==> src/rtl/orv32s_inst_align.sv <==
// RVC-aware instruction realigner: buffers fetch words as halfwords and hands
// decode one 16- or 32-bit instruction per cycle, tagged with PC and flags.
module orv32s_inst_align #(
    parameter int unsigned FETCH_W  = 32,
    parameter int unsigned BUF_HW   = 8,
    parameter logic [31:0] RESET_PC = 32'h0000_0000
) (
    input  logic               clk,
    input  logic               rst,
    input  logic               flush_i,
    input  logic [31:0]        redirect_pc_i,
    input  logic               fetch_valid_i,
    output logic               fetch_ready_o,
    input  logic [FETCH_W-1:0] fetch_data_i,
    input  logic               fetch_err_i,
    output logic               inst_valid_o,
    input  logic               inst_ready_i,
    output logic [31:0]        inst_o,
    output logic [31:0]        inst_pc_o,
    output logic               inst_is_rvc_o,
    output logic               inst_is_zero_o,
    output logic               inst_err_o
);
    localparam int unsigned NHW   = FETCH_W / 16;
    localparam int unsigned PTR_W = $clog2(BUF_HW);
    localparam int unsigned CNT_W = PTR_W + 1;
    localparam int unsigned OFF_W = $clog2(NHW);

    logic [15:0]       r_data [BUF_HW];
    logic [BUF_HW-1:0] r_err;
    logic [PTR_W-1:0]  r_rd;
    logic [PTR_W-1:0]  r_wr;
    logic [CNT_W-1:0]  r_cnt;
    logic [31:0]       r_pc;
    logic              r_halted;
    logic              r_drop_armed;

    logic [PTR_W-1:0]  w_rd1;
    logic [15:0]       w_hw0;
    logic [15:0]       w_hw1;
    logic              w_err0;
    logic              w_err1;
    logic              w_is_rvc;
    logic              w_single;
    logic              w_valid;
    logic              w_inst_err;
    logic              w_push;
    logic              w_pop;
    logic [OFF_W-1:0]  w_drop_off;
    logic [CNT_W-1:0]  w_push_n;
    logic [CNT_W-1:0]  w_pop_n;
    logic              w_unused;

    assign w_unused = redirect_pc_i[0];

    // Head view: the instruction (if any) that starts at the read pointer.
    assign w_rd1    = r_rd + PTR_W'(1);
    assign w_hw0    = r_data[r_rd];
    assign w_hw1    = r_data[w_rd1];
    assign w_err0   = r_err[r_rd];
    assign w_err1   = r_err[w_rd1];
    assign w_is_rvc = (w_hw0[1:0] != 2'b11);
    // An errored first halfword is emitted alone so the fault surfaces at once.
    assign w_single = w_is_rvc || w_err0;
    assign w_valid  = !r_halted &&
                      (((r_cnt >= CNT_W'(1)) && w_single) || (r_cnt >= CNT_W'(2)));
    assign w_inst_err = w_err0 || (!w_is_rvc && w_err1);
    assign w_pop_n  = w_single ? CNT_W'(1) : CNT_W'(2);

    assign fetch_ready_o = (r_cnt <= CNT_W'(BUF_HW - NHW));
    assign w_drop_off    = r_drop_armed ? r_pc[OFF_W:1] : '0;
    assign w_push_n      = CNT_W'(NHW) - CNT_W'(w_drop_off);
    assign w_push        = fetch_valid_i && fetch_ready_o && !flush_i;
    assign w_pop         = w_valid && inst_ready_i && !flush_i;

    assign inst_valid_o   = w_valid;
    assign inst_o         = w_is_rvc ? {16'h0000, w_hw0} : {w_hw1, w_hw0};
    assign inst_pc_o      = r_pc;
    assign inst_is_rvc_o  = w_is_rvc;
    assign inst_is_zero_o = w_is_rvc && (w_hw0 == 16'h0000);
    assign inst_err_o     = w_inst_err;

    // Halfword storage; leading halfwords below the start PC are skipped once.
    always_ff @(posedge clk) begin
        if (w_push) begin
            for (int j = 0; j < int'(NHW); j++) begin
                if (j >= int'(w_drop_off)) begin
                    r_data[r_wr + PTR_W'(j - int'(w_drop_off))] <= fetch_data_i[16*j +: 16];
                    r_err[r_wr + PTR_W'(j - int'(w_drop_off))]  <= fetch_err_i;
                end
            end
        end
    end

    always_ff @(posedge clk) begin
        if (rst) begin
            r_rd         <= '0;
            r_wr         <= '0;
            r_cnt        <= '0;
            r_pc         <= RESET_PC;
            r_halted     <= 1'b0;
            r_drop_armed <= 1'b1;
        end else if (flush_i) begin
            r_rd         <= '0;
            r_wr         <= '0;
            r_cnt        <= '0;
            r_pc         <= {redirect_pc_i[31:1], 1'b0};
            r_halted     <= 1'b0;
            r_drop_armed <= 1'b1;
        end else begin
            if (w_push) begin
                r_wr         <= r_wr + w_push_n[PTR_W-1:0];
                r_drop_armed <= 1'b0;
            end
            if (w_pop) begin
                r_rd <= r_rd + w_pop_n[PTR_W-1:0];
                r_pc <= r_pc + (w_single ? 32'd2 : 32'd4);
                if (w_inst_err) begin
                    r_halted <= 1'b1;
                end
            end
            r_cnt <= r_cnt + (w_push ? w_push_n : '0) - (w_pop ? w_pop_n : '0);
        end
    end
endmodule

==> config.mk <==
export PLATFORM = asap7
export DESIGN_NAME = orv32s_inst_align
export DESIGN_NICKNAME = d
export VERILOG_FILES = /design/src/rtl/orv32s_inst_align.sv
export SDC_FILE = /design/constraint.sdc
export NUM_CORES = 1
export LEC_CHECK = 0
export BUFFER_PORTS_ARGS = -buffer_cell BUFx4_ASAP7_75t_R
export CAP_MARGIN = 25
export CORE_ASPECT_RATIO = 1.4
export CORE_UTILIZATION = 55
export CORNER = BC
export CTS_BUF_LIST = BUFx8_ASAP7_75t_R
export DETAILED_ROUTE_END_ITERATION = 12
export PLACE_DENSITY = 0.8
export SETUP_SLACK_MARGIN = 30.0
export SLEW_MARGIN = 20
export SYNTH_ARGS = -nofsm -noshare
export SYNTH_HDL_FRONTEND = slang
export SYNTH_SLANG_ARGS = --single-unit
export TNS_END_PERCENT = 100
==> constraint.sdc <==
# times in ps, capacitances in fF
create_clock -name clk -period 355 [get_ports clk]
set_input_delay 17.75 -clock clk [delete_from_list [all_inputs] [get_ports clk]]
set_output_delay 17.75 -clock clk [all_outputs]
set_load 2 [all_outputs]
==> asap7_excerpts/config.mk <==
# Some lines of asap7/config.mk
# A value set with ?= is a default, which the design's own settings replace.
export DONT_USE_CELLS          = *x1p*_ASAP7* *xp*_ASAP7*
export DONT_USE_CELLS          += SDF* ICG*
export MIN_ROUTING_LAYER       ?= M2
export MIN_CLK_ROUTING_LAYER   ?= M4
export MAX_ROUTING_LAYER       ?= M7
==> asap7_excerpts/tech.lef <==
# Some lines of asap7/lef/asap7_tech_1x_201209.lef
LAYER M1
  TYPE ROUTING ;
  DIRECTION VERTICAL ;
  PITCH 0.036 ;
  WIDTH 0.018 ;
END M1
LAYER M2
  TYPE ROUTING ;
  DIRECTION HORIZONTAL ;
  WIDTH 0.018 ;
  PITCH 0.045 0.036 ;
END M2
LAYER M3
  TYPE ROUTING ;
  DIRECTION VERTICAL ;
  PITCH 0.036 ;
  WIDTH 0.018 ;
END M3
LAYER M4
  TYPE ROUTING ;
  DIRECTION HORIZONTAL ;
  PITCH 0.048 ;
  WIDTH 0.024 ;
END M4
LAYER M5
  TYPE ROUTING ;
  DIRECTION VERTICAL ;
  PITCH 0.048 ;
  WIDTH 0.024 ;
END M5
LAYER M6
  TYPE ROUTING ;
  DIRECTION HORIZONTAL ;
  PITCH 0.064 ;
  WIDTH 0.032 ;
END M6
LAYER M7
  TYPE ROUTING ;
  DIRECTION VERTICAL ;
  PITCH 0.064 ;
  WIDTH 0.032 ;
  TYPE ROUTING ;
  DIRECTION VERTICAL ;
END M7
# Some lines of asap7/lef/asap7sc7p5t_28_R_1x_220121a.lef
SITE asap7sc7p5t
  CLASS CORE ;
  SIZE 0.054 BY 0.270 ;
END asap7sc7p5t
==> asap7_excerpts/setRC.tcl <==
# Some lines of asap7/setRC.tcl
# kohm/um and fF/um, for estimates until the routed wires are extracted.
set_layer_rc -layer M2 -resistance 4.62311E-02 -capacitance 1.84542E-01
set_layer_rc -layer M3 -resistance 3.63251E-02 -capacitance 1.53955E-01
set_layer_rc -layer M4 -resistance 2.03083E-02 -capacitance 1.89434E-01
set_layer_rc -layer M5 -resistance 1.93005E-02 -capacitance 1.71593E-01
set_layer_rc -layer M6 -resistance 1.18619E-02 -capacitance 1.76146E-01
set_layer_rc -layer M7 -resistance 1.25311E-02 -capacitance 1.47030E-01
set_wire_rc -signal -resistance 3.23151E-02 -capacitance 1.73323E-01
set_wire_rc -clock -resistance 5.13971E-02 -capacitance 1.44549E-01
==> asap7_excerpts/cells.lib <==
/* An excerpt, not the whole library; the values are those that the flow read. Cells: for some kinds
   of gate, the type with the most total area after synthesis of run 1. Some cells of the worst
   setup path after layout of run 1 are included. Delay tables are given for some arcs of that path.
   All files have the units and conditions of the first. Everything else is left out. */
/* asap7/lib/NLDM/asap7sc7p5t_INVBUF_RVT_FF_nldm_220122.lib.gz */
library (asap7sc7p5t_INVBUF_RVT_FF_nldm_211120) {
  delay_model : table_lookup;
  capacitive_load_unit (1,ff);
  leakage_power_unit : "1pW";
  time_unit : "1ps";
  voltage_unit : "1V";
  nom_temperature : 0;
  nom_voltage : 0.77;
  operating_conditions (PVT_0P77V_0C) {
    process : 1;
    temperature : 0;
    voltage : 0.77;
  }
  lu_table_template (delay_template_7x7_x1) {
    variable_1 : input_net_transition;
    variable_2 : total_output_net_capacitance;
  }
  cell (BUFx4_ASAP7_75t_R) {
    area : 0.10206;
    pin (Y) {
      direction : output;
      function : "A";
      max_capacitance : 184.32;
      timing () {
        related_pin : "A";
        timing_sense : positive_unate;
        timing_type : combinational;
        cell_rise (delay_template_7x7_x1) {
          index_1 ("5, 10, 20, 40, 80, 160, 320");
          index_2 ("2.88, 5.76, 11.52, 23.04, 46.08, 92.16, 184.32");
          values ( \
            "17.9418, 20.6091, 25.1072, 33.219, 48.7811, 79.6383, 141.174", \
            "19.4929, 22.2241, 26.7628, 34.855, 50.4022, 81.2992, 142.764", \
            "22.6094, 25.2545, 29.7397, 37.8495, 53.421, 84.278, 145.832", \
            "27.7883, 30.476, 35.002, 43.107, 58.6292, 89.4103, 150.934", \
            "34.7753, 37.6131, 42.2646, 50.5174, 65.9695, 96.7845, 158.318", \
            "43.6238, 46.7362, 51.6279, 59.911, 75.4447, 106.239, 167.872", \
            "54.4614, 57.9455, 63.2893, 71.9323, 87.4687, 118.128, 179.494" \
          );
        }
      }
    }
    pin (A) {
      direction : input;
      capacitance : 0.581966;
    }
  }
}
/* asap7/lib/NLDM/asap7sc7p5t_OA_RVT_FF_nldm_211120.lib.gz */
library (asap7sc7p5t_OA_RVT_FF_nldm_211120) {
  cell (OA211x2_ASAP7_75t_R) {
    area : 0.11664;
    leakage_power () {
      value : 109.87;
    }
    pin (Y) {
      direction : output;
      function : "(A1 * B * C) + (A2 * B * C)";
      max_capacitance : 92.16;
    }
    pin (A1) {
      direction : input;
      capacitance : 0.541166;
    }
    pin (A2) {
      direction : input;
      capacitance : 0.570419;
    }
    pin (B) {
      direction : input;
      capacitance : 0.437017;
    }
    pin (C) {
      direction : input;
      capacitance : 0.447261;
    }
  }
}
/* asap7/lib/NLDM/asap7sc7p5t_SIMPLE_RVT_FF_nldm_211120.lib.gz */
library (asap7sc7p5t_SIMPLE_RVT_FF_nldm_250407) {
  lu_table_template (delay_template_7x7) {
    variable_1 : input_net_transition;
    variable_2 : total_output_net_capacitance;
  }
  cell (AND2x2_ASAP7_75t_R) {
    area : 0.08748;
    pin (Y) {
      direction : output;
      function : "(A * B)";
      max_capacitance : 92.16;
      timing () {
        related_pin : "B";
        timing_sense : positive_unate;
        timing_type : combinational;
        cell_fall (delay_template_7x7) {
          index_1 ("5, 10, 20, 40, 80, 160, 320");
          index_2 ("1.44, 2.88, 5.76, 11.52, 23.04, 46.08, 92.16");
          values ( \
            "13.9294, 16.1726, 19.993, 26.9498, 40.448, 67.2566, 120.767", \
            "15.5715, 17.8149, 21.6388, 28.6146, 42.1023, 68.8939, 122.448", \
            "18.7696, 20.9977, 24.8384, 31.8057, 45.2973, 72.1149, 125.675", \
            "23.5796, 25.9486, 29.8863, 36.932, 50.426, 77.243, 130.764", \
            "30.38, 32.9329, 37.0757, 44.2087, 57.7727, 84.57, 138.107", \
            "40.1348, 43.0062, 47.404, 54.7516, 68.3536, 95.1079, 148.678", \
            "54.5025, 57.6843, 62.6229, 70.5026, 84.3015, 110.899, 164.382" \
          );
        }
      }
    }
    pin (A) {
      direction : input;
      capacitance : 0.565527;
    }
    pin (B) {
      direction : input;
      capacitance : 0.577011;
    }
  }
  cell (NAND2x1_ASAP7_75t_R) {
    area : 0.08748;
    cell_leakage_power : 73.0228;
    leakage_power () {
      value : 73.0228;
    }
    pin (Y) {
      direction : output;
      function : "(!A) + (!B)";
      max_capacitance : 46.08;
    }
    pin (A) {
      direction : input;
      capacitance : 1.07898;
    }
    pin (B) {
      direction : input;
      capacitance : 1.08055;
    }
  }
}
/* asap7/lib/NLDM/asap7sc7p5t_SEQ_RVT_FF_nldm_220123.lib */
library (asap7sc7p5t_SEQ_RVT_FF_nldm_220123) {
  lu_table_template (delay_template_7x7) {
    variable_1 : input_net_transition;
    variable_2 : total_output_net_capacitance;
  }
  cell (DFFHQNx1_ASAP7_75t_R) {
    area : 0.2916;
    leakage_power () {
      value : 150.698;
    }
    pin (QN) {
      direction : output;
      function : "IQN";
      max_capacitance : 46.08;
    }
    pin (CLK) {
      direction : input;
      capacitance : 0.52201;
    }
    pin (D) {
      direction : input;
      capacitance : 0.62135;
    }
    ff (IQN,IQNN) {
      clocked_on : "CLK";
      next_state : "!D";
    }
  }
  cell (DFFHQNx3_ASAP7_75t_R) {
    area : 0.32076;
    pin (QN) {
      direction : output;
      function : "IQN";
      max_capacitance : 92.16;
      timing () {
        related_pin : "CLK";
        timing_sense : non_unate;
        timing_type : rising_edge;
        cell_fall (delay_template_7x7) {
          index_1 ("5, 10, 20, 40, 80, 160, 320");
          index_2 ("1.44, 2.88, 5.76, 11.52, 23.04, 46.08, 92.16");
          values ( \
            "45.9296, 49.1891, 54.5272, 62.8761, 75.4784, 96.2935, 133.719", \
            "47.4838, 50.7415, 56.0784, 64.429, 77.0307, 97.8487, 135.27", \
            "50.23, 53.4892, 58.8273, 67.1793, 79.7628, 100.596, 138.019", \
            "54.1743, 57.4321, 62.7642, 71.1176, 83.7123, 104.538, 141.963", \
            "59.3626, 62.6283, 67.9626, 76.3194, 88.9156, 109.748, 147.173", \
            "65.972, 69.2251, 74.5585, 82.9067, 95.5127, 116.288, 153.735", \
            "74.0759, 77.332, 82.6652, 91.0135, 103.606, 124.422, 161.846" \
          );
        }
      }
    }
    pin (CLK) {
      direction : input;
      capacitance : 0.522174;
    }
    pin (D) {
      direction : input;
      capacitance : 0.621641;
    }
    ff (IQN,IQNN) {
      clocked_on : "CLK";
      next_state : "!D";
    }
  }
}
# The excerpt's cells in the synthesized netlist of run 1
[synth_cell_usage] cell_type="DFFHQNx1" n=182 total_area_um2=53.071
[synth_cell_usage] cell_type="OA211x2" n=222 total_area_um2=25.894
[synth_cell_usage] cell_type="NAND2x1" n=196 total_area_um2=17.146
[synth_cell_usage] cell_type="AND2x2" n=67 total_area_um2=5.861
[synth_cell_usage] cell_type="types not in the excerpt (34)" n=842 total_area_um2=75.116
[synth_cell_usage] cell_type="all cells" n=1509 total_area_um2=177.089

# Cell delays on the worst setup path of the routed design of run 1
# With extracted wires. A load is pins plus wire; the timer also models wire resistance, so a delay can differ from the table's value at that load.
[layout_path_start] path_type="reg2out" launch_clock_arrival_ps=51.2
[layout_path_arcs] cell_type="DFFHQNx3" pins="CLK->QN" edge_in_out="rise->fall" wire_delay_in_ps=0.0 in_slew_ps=15.0 load_fF=6.55 cell_delay_ps=58.4
[layout_path_arcs] cell_type="BUFx4" pins="A->Y" edge_in_out="fall->fall" wire_delay_in_ps=0.6 in_slew_ps=29.5 load_fF=47.26 cell_delay_ps=37.2
[layout_path_arcs] cell_type="OA211x2" pins="A2->Y" edge_in_out="fall->fall" wire_delay_in_ps=29.9 in_slew_ps=113.2 load_fF=0.79 cell_delay_ps=44.3
[layout_path_arcs] cell_type="OR3x1" pins="B->Y" edge_in_out="fall->fall" wire_delay_in_ps=0.1 in_slew_ps=11.4 load_fF=0.87 cell_delay_ps=21.1
[layout_path_arcs] cell_type="AND2x2" pins="B->Y" edge_in_out="fall->fall" wire_delay_in_ps=0.1 in_slew_ps=9.8 load_fF=2.62 cell_delay_ps=17.1
[layout_path_arcs] cell_type="OR5x1" pins="A->Y" edge_in_out="fall->fall" wire_delay_in_ps=0.5 in_slew_ps=10.5 load_fF=1.60 cell_delay_ps=29.6
[layout_path_arcs] cell_type="OR4x1" pins="B->Y" edge_in_out="fall->fall" wire_delay_in_ps=0.3 in_slew_ps=16.4 load_fF=0.84 cell_delay_ps=26.5
[layout_path_arcs] cell_type="INVx1" pins="A->Y" edge_in_out="fall->rise" wire_delay_in_ps=0.1 in_slew_ps=10.5 load_fF=0.61 cell_delay_ps=6.4
[layout_path_arcs] cell_type="BUFx4" pins="A->Y" edge_in_out="rise->rise" wire_delay_in_ps=0.0 in_slew_ps=6.9 load_fF=2.17 cell_delay_ps=17.8
[layout_capture] t_arrival_ps=341.4 required_ps=337.2 slack_ps=-4.2

==> flow_summary.yaml, run 1 <==
worst_setup_path:
  worstSetupPathType: "reg -> out"
  reg2reg_to: "r_cnt[2]$_SDFF_PP0_"
  crit_required_ps: 337
  worstPathArrival_ps: 341
  r2r_cells: 13
  cp_max_fo: 48
  endpoint_kind: "output port"
  startpoint_type: "flip-flop"
  r2r_slack_ps: 3
clock_network:
  clk_pin_slew_ps: 17
  cts_root_buffer: "BUFx8"
  cts-htree-levels: 4
  clkLatencyLatePin_ps: 53
  clockBufferDepth: 2
  numCtsBuffers: 17
  cts_tree: "done"
  clkSinkCount: 182
sta:
  period_share_pct: 101
  fin_tns_setup_ps: -4.17
  worst_pin_slew_ps: 188
  setup_violations: 1
  final_hold_viol_count: 0
  final_max_slew_viol_count: 0
  clock_skew_ps: 4.76
  finalCriticalPeriod_ps: 359
  fmax_ghz: 2.78
  grt_setup_unrepaired: "yes"
  worst_slew_margin_rel_pct: 41.3
  whs_ps: 2.05
  worst_slack_ps: -4.17
pwr:
  p_int_mw: 1.55
  p_leak_nw: 144
  power_density_mw_per_mm2: 11400
  total_power_mw: 2.29
  clockPowerShare_pct: 25.1
  power_frac_comb_pct: 29.1
  irDropWorstVdd_v: 0.00426
  swShare_pct: 32.3
  pwr-share-seq_pct: 45.8
  p_sw_mw: 0.739
floorplanning:
  die_area_um2: 399
  std_cell_rows: 78
  chipWidth_um: 17.2
  ioPinCount: 139
  coreArea_um2: 318
  die_h_um: 23.2
  start_util_pct: 55.6
synth:
  synth_area_um2: 177
  seq_area_frac_synth_pct: 30.0
  yosysWarnings: 1
  syn-num-nets: 1581
  syn_inst: 1509
  synthDistinctLibCells: 38
  avgSynthCellArea_um2: 0.117
  ys_ff_latch: 182
drt:
  drtAntennaViolNets: 0
  route.vias.total: 15000
  wire_per_inst_um: 2.68
  firstDrtPassIters: 4
  drt_iter0_markers: 359
  routed_wl_um: 4880
  viasPerCell: 8.23
  drc: 0
worst_hold_path:
  min_from: "fetch_err_i"
  whs_path_depth: 3
  hp-class: "in -> reg"
  min_to: "r_err[0]$_DFFE_PP_"
outcome:
  status: "finished, violations left"
  violations: "negative setup slack"
placement:
  hpwl_um: 3390
  port_buffers: 136
  place_congestion: 0.597
grt:
  grt_max_degree: 74
  grt_pass1_wl_um: 7190
  grt-ovfl-total: 0
  grt_pass1_vias: 13100
  track_usage_pct: 14.4
cells_and_area:
  final_common_cell: "OA211x2"
  nets: 1719
  nFillCells: 1689
  layout_common_cells: "OA211x2 (222), NAND2x1 (196), DFFHQNx1 (181)"
  drive_gt1_share_pct: 39.1
  syn_to_final_growth_pct: 13.4
  antenna_cells: 0
  post-route-util_pct: 63.1
run:
  drv_cap: 0
[critical path, stage by stage (launching register included)]
cell      delay (ps)
DFFHQNx3          58
BUFx4             37
OA211x2           44
OR3x1             21
AND2x2            17
OR5x1             30
OR4x1             26
INVx1              6
BUFx4             18
[power by group through the flow]
stage	logic (mW)	registers, mW	clock network [mW]
final	0.667	1.05	0.575
after global routing	0.692	1.06	0.594
after CTS	0.661	1.05	0.575
after detailed placement	0.636	1.08	0
after global placement	0.630	1.07	0
after floorplan	0.487	1.06	0
[cells in the mapped netlist, drive strengths merged]
master  count  area share, %
AO32       14           0.92
AOI211      2           0.20
OR2        14           0.69
OAI22      32            2.6
AOI22      16            1.3
OA211     222             15
BUF       140            6.0
AO221       5           0.41
AND2       67            3.3
OR5         5           0.33
TIELO       1          0.025
XNOR2      19            1.8
OR4        19            1.1
OA33        1          0.082
AO21      112            5.5
XOR2        1          0.091
AOI21      89            5.9
OA31        1           0.12
INV       155            3.9
AND3       36            1.8
NOR2       39            1.9
OA21       30            1.7
AND4        5           0.30
FA          2           0.23
AND5        5           0.33
DFFHQN    182             30
NAND2     196            9.7
AO22        3           0.22
NOR3        2           0.18
OR3        89            4.4
AO31        1           0.13
OAI21       4           0.26
[registers in the layout (all words and copies together), names as in the netlist, named ones only]
name          cells
r_data          128
r_drop_armed      1
r_rd              3
r_err             8
r_halted          1
r_wr              3
r_cnt             4
inst_pc_o        31
[logic make-up after synthesis]
logic type	after synthesis	synth area share, %
AND/OR/NAND/NOR	477	24.0
other	1	0.0247
XOR/XNOR	20	1.84
AO/OA/AOI/OAI	532	34.1
adder cells (fa/ha/maj)	2	0.231
buffers and inverters	295	9.86
flip-flops	182	30.0
[per-stage QoR]
step	std cells	cell area (µm²)	setup slack (ps)
finish	1816	201	-4.17
CTS	1812	200	0.580
global placement	1705	189	4.59
global route	1816	201	-10.1
detailed placement	1705	189	1.41
floorplan	1509	177	-13.2
[metal layers]
metal | wire [µm] | track usage, % | part of all wire [%] | up-vias
M7 | 0 | 0 | 0 | -
M6 | 5 | 0 | 0.10 | 0
M5 | 124 | 3.52 | 2.5 | 3
M4 | 610 | 2.62 | 13 | 96
M3 | 2660 | 33.1 | 55 | 1166
M2 | 1470 | 30.0 | 30 | 8122
M1 | - | - | - | 5563
[worst max path at each step]
stage                     startpoint                   to  cells past startpoint
final                      flip-flop       inst_is_zero_o                      8
after floorplan            flip-flop  r_cnt[2]$_SDFF_PP0_                     14
after global placement     flip-flop  r_cnt[2]$_SDFF_PP0_                     12
after global routing       flip-flop       inst_is_zero_o                     10
after CTS                  flip-flop  r_cnt[2]$_SDFF_PP0_                     13
after detailed placement   flip-flop  r_cnt[2]$_SDFF_PP0_                     12
[area by class of cell]
class | count | area [µm²] | share of cell area, %
multi-input cells | 1031 | 107 | 53.1
inverters | 155 | 6.87 | 3.42
tie cells | 1 | 0.0437 | 0.0218
clock inverters | 15 | 2.06 | 1.02
clock buffers | 17 | 2.97 | 1.48
repair buffers | 259 | 24.6 | 12.2
flip-flops and latches | 182 | 53.1 | 26.4
well taps | 156 | 4.55 | 2.26
[repair_timing]
item                                    CTS  global route
pin swaps                                 4            19
hold endpoints to repair                 82             0
cloned                                    1             1
hold buffers                             72             0
gates resized for setup                   8             9
endpoints found under the setup margin   12            20
setup buffers                             2             3
No activity file was read; power rests on OpenSTA's default activity.
==> run 2: changes to the inputs <==
Settings changed: SETUP_SLACK_MARGIN 30.0 to unset.
==> flow_summary.yaml, run 2 (same netlist as run 1, synthesis figures left out) <==
outcome:
  status: "finished, violations left"
  violations: "negative setup slack"
sta:
  worst_slew_margin_rel_pct: 41.7
  worst_pin_slew_ps: 187
  clock_skew_ps: 4.11
  fmax_ghz: 2.80
  finalCriticalPeriod_ps: 358
  grt_setup_unrepaired: "yes"
  final_hold_viol_count: 0
  period_share_pct: 101
  final_max_slew_viol_count: 0
  setup_violations: 3
  worst_slack_ps: -2.56
clock_network:
  cts_tree: "done"
  clkSinkCount: 182
  cts-htree-levels: 4
  clockBufferDepth: 2
  clk_pin_slew_ps: 16
  cts_root_buffer: "BUFx8"
  clkLatencyLatePin_ps: 51
  numCtsBuffers: 17
pwr:
  irDropWorstVdd_v: 0.00390
  p_leak_nw: 145
  power_density_mw_per_mm2: 11400
grt:
  grt-ovfl-total: 0
  grt_pass1_vias: 13000
  grt_max_degree: 75
  track_usage_pct: 14.1
  grt_pass1_wl_um: 7020
drt:
  drt_iter0_markers: 376
  routed_wl_um: 4840
  drtAntennaViolNets: 0
  viasPerCell: 8.30
  firstDrtPassIters: 4
  wire_per_inst_um: 2.68
  route.vias.total: 15000
  drc: 0
cells_and_area:
  fin_area_um2: 200
  multi_input_area_um2: 107
  largest_register_ffs: 128
  drive_gt1_share_pct: 38.8
  finalNonFillerCells: 1804
  final_common_cell: "OA211x2"
  register_area_um2: 53.1
  nets: 1708
  syn_to_final_growth_pct: 13.1
  antenna_cells: 0
  top_register: "r_data"
  layout_common_cells: "OA211x2 (222), NAND2x1 (196), DFFHQNx1 (181)"
  nFillCells: 1687
placement:
  place_ws_ps: 1.48
  post-place-cells: 1701
  port_buffers: 136
  place_congestion: 0.590
  hpwl_um: 3300
  dpl_cell_area_um2: 189
floorplanning:
  start_util_pct: 55.6
  die_area_um2: 399
  die_h_um: 23.2
  ioPinCount: 139
  chipWidth_um: 17.2
  std_cell_rows: 78
  coreArea_um2: 318
worst_hold_path:
  hp-class: "in -> reg"
worst_setup_path:
  worstPathArrival_ps: 340
  crit_required_ps: 337
  startpoint_type: "flip-flop"
  endpoint_kind: "output port"
  cp_max_fo: 74
  worstSetupPathType: "reg -> out"
run:
  drv_cap: 0
-- run 2: power breakdown --
group / switching (mW) / leakage, nW / internal, mW
clock network: 0.314 / 3.81 / 0.267
registers: 0.112 / 26.7 / 0.936
logic: 0.297 / 115 / 0.365
total: 0.723 / 145 / 1.57
-- run 2: final cells by class --
class / count / area share [%]
clock inverters: 12 / 0.800
inverters: 155 / 3.43
multi-input cells: 1031 / 53.2
tie cells: 1 / 0.0218
clock buffers: 19 / 1.66
repair buffers: 248 / 12.1
flip-flops and latches: 182 / 26.5
well taps: 156 / 2.27
-- run 2: repair_timing --
action,4_1_cts,5_1_grt
cloned,0,5
setup buffers,1,9
gates resized for setup,4,16
endpoints found under the hold margin,60,3
setup endpoints to repair,1,7
pin swaps,0,19
hold buffers,54,3
-- run 2: path summary, 6_finish.rpt --
check                          startpoint                    endpoint  slack [ps]  cells past startpoint
hold reg to reg   r_data[5][11]$_DFFE_PP_     r_data[5][11]$_DFFE_PP_          36                      1
setup / recovery     r_rd[0]$_SDFFE_PP0P_                  inst_o[23]          -3                      8
hold / removal          redirect_pc_i[15]  inst_pc_o[15]$_SDFFE_PP0P_           2                      3
setup reg to reg                flip-flop         r_cnt[2]$_SDFF_PP0_           5                     13
-- run 2: routing by layer --
| layer | up-vias | wire [µm] | GRT usage [%] |
|---|---|---|---|
| M1 | 5540 | - | - |
| M2 | 8028 | 1500 | 29.5 |
| M3 | 1260 | 2590 | 32.1 |
| M4 | 137 | 620 | 2.85 |
| M5 | 2 | 127 | 3.06 |
| M6 | 0 | 4 | 0 |
| M7 | - | 0 | 0 |
-- run 2: critical path, stage by stage, from the launching register on --
cell and delay, ps:
DFFHQNx1 37, BUFx3 21, BUFx4f 30, INVx2 11, BUFx6f 26, OA211x2 49, OR3x1 20, OA211x2 26
BUFx4 20
-- run 2: through the flow --
stage | total power [mW] | utilization (%) | setup TNS, ps | hold WS (ps)
after detailed placement | 1.71 | 59.2 | 0 | 36.2
after floorplan | 1.55 | - | -13.2 | 21.3
after CTS | 2.28 | 62.1 | 0 | 0.221
after global routing | 2.34 | 62.9 | -5.71 | 0.0313
final | 2.29 | 62.9 | -3.82 | 1.62
after global placement | 1.70 | 59.2 | 0 | 35.9
==> run 3: changes to the inputs <==
Settings changed: CELL_PAD_IN_SITES_DETAIL_PLACEMENT set to 1, CELL_PAD_IN_SITES_GLOBAL_PLACEMENT set to 1, CORE_UTILIZATION 55 to 43, PLACE_DENSITY 0.8 to unset, PLACE_DENSITY_LB_ADDON set to 0.1.
==> flow_summary.yaml, run 3 (same netlist as run 1, synthesis figures left out) <==
worst_setup_path:
  path_delay_family: "simple AND/OR/NAND/NOR gates"
  r2r_cells: 13
  endpoint_kind: "output port"
  worstPathArrival_ps: 397
  crit_required_ps: 337
  r2r_slack_ps: -8
  cp_max_fo: 56
  path_cells: "BUFx24 -> OA211x2 -> OR3x1 -> AND2x2 -> OR4x1 -> OR5x1 -> OR4x1 -> INVx1 -> BUFx4"
  startpoint_type: "flip-flop"
  cpMaxStageDelayCell: "DFFHQNx3"
  critPathBufInv: 3
  cp_common_cell: "OR4x1"
  cp_slowest_stage_delay_ps: 60
  worstSetupPathType: "reg -> out"
  path_depth: 9
pwr:
  swShare_pct: 33.6
  p_int_mw: 1.57
  power_density_mw_per_mm2: 11700
  p_sw_mw: 0.793
  power_frac_comb_pct: 28.9
  total_power_mw: 2.36
  p_leak_nw: 143
  clockPowerShare_pct: 26.3
  pwr-share-seq_pct: 44.9
  irDropWorstVdd_v: 0.00360
drt:
  drt_iter0_markers: 414
  wl_m2_um: 1850
  dr_wl_m3_um: 3360
  drc: 0
  m4_length_um: 385
  wire_per_inst_um: 3.22
  route.vias.total: 15000
  firstDrtPassIters: 4
  routed_wl_um: 5890
  drtAntennaViolNets: 0
  viasPerCell: 8.21
placement:
  dpl_cell_area_um2: 189
  place_congestion: 0.586
  port_buffers: 136
  place_ws_ps: -9.15
  hpwl_um: 4250
floorplanning:
  std_cell_rows: 88
  coreArea_um2: 407
  chipWidth_um: 19.2
  die_area_um2: 498
  start_util_pct: 43.5
  die_h_um: 26.0
  ioPinCount: 139
cells_and_area:
  nets: 1711
  top_register: "r_data"
  nFillCells: 2879
  fin_area_um2: 201
  antenna_cells: 0
  drive_gt1_share_pct: 38.9
  final_common_cell: "OA211x2"
  largest_register_ffs: 128
  syn_to_final_growth_pct: 13.7
  layout_common_cells: "OA211x2 (222), NAND2x1 (196), DFFHQNx1 (180)"
sta:
  fmax_ghz: 2.41
  clock_skew_ps: 5.74
  period_share_pct: 117
  fin_tns_setup_ps: -67.6
  worst_slack_ps: -60.0
  worst_pin_slew_ps: 186
  final_max_slew_viol_count: 0
  final_hold_viol_count: 0
  finalCriticalPeriod_ps: 415
  grt_setup_unrepaired: "yes"
  worst_slew_margin_rel_pct: 41.9
  setup_violations: 2
grt:
  grt_pass1_wl_um: 8450
  grt_pass1_vias: 14100
  grt-ovfl-total: 0
  grt_max_degree: 61
  track_usage_pct: 14.2
clock_network:
  cts_root_buffer: "BUFx8"
  cts_tree: "done"
  numCtsBuffers: 17
  clkLatencyLatePin_ps: 53
  clockBufferDepth: 2
  clk_pin_slew_ps: 22
  cts-htree-levels: 4
  clkSinkCount: 182
outcome:
  status: "finished, violations left"
  violations: "negative setup slack"
worst_hold_path:
  whs_path_depth: 4
  hp-class: "in -> reg"
run:
  drv_cap: 0
[run 3: worst min-delay path: stages]
cell and delay [ps]:
BUFx2 10, BUFx4 17, AND3x1 11, AO21x1 12
[run 3: cell type report]
cell class	count	area [µm²]	share of cell area, %
timing repair buffer	251	23.9	11.9
tap	176	5.13	2.55
clock buffer	17	2.97	1.48
tie	1	0.0437	0.0217
inverter	155	6.85	3.40
multi-input combinational	1031	107	53.0
sequential	182	53.1	26.4
clock inverter	15	2.62	1.30
[run 3: through the flow]
stage | hold slack (ps) | std cells | utilization, %
floorplan | 21.3 | 1509 | -
global route | 0.521 | 1828 | 49.5
global placement | 36.0 | 1720 | 46.5
finish | 1.00 | 1828 | 49.5
CTS | 0.973 | 1826 | 49.4
detailed placement | 36.2 | 1721 | 46.6
[run 3: worst paths after layout]
kind	from	end
setup / recovery	flip-flop	inst_is_zero_o
hold reg to reg	r_data[5][6]$_DFFE_PP_	r_data[5][6]$_DFFE_PP_
hold / removal	redirect_pc_i[11]	inst_pc_o[11]$_SDFFE_PP0P_
setup reg to reg	flip-flop	r_cnt[2]$_SDFF_PP0_
[run 3: repair_timing]
item,4_1_cts,5_1_grt
endpoints found under the hold margin,70,0
gates resized for setup,5,4
hold buffers,67,0
gates cloned,2,0
pin swaps,1,8
setup endpoints to repair,2,5
setup buffers,4,2
[run 3: power groups by stage]
stage	registers, mW	clock network (mW)	logic (mW)
CTS	1.06	0.624	0.678
detailed placement	1.09	0	0.656
floorplan	1.06	0	0.487
global route	1.06	0.646	0.707
finish	1.06	0.620	0.681
global placement	1.09	0	0.650
[run 3: routing by layer]
layer / vias to the layer above / GRT usage, % / part of all wire (%)
M7: - / 0.214 / 0.17
M6: 2 / 0 / 0
M5: 4 / 5.19 / 4.8
M4: 142 / 2.74 / 6.5
M3: 779 / 34.3 / 57
M2: 8533 / 25.4 / 31
M1: 5546 / - / -
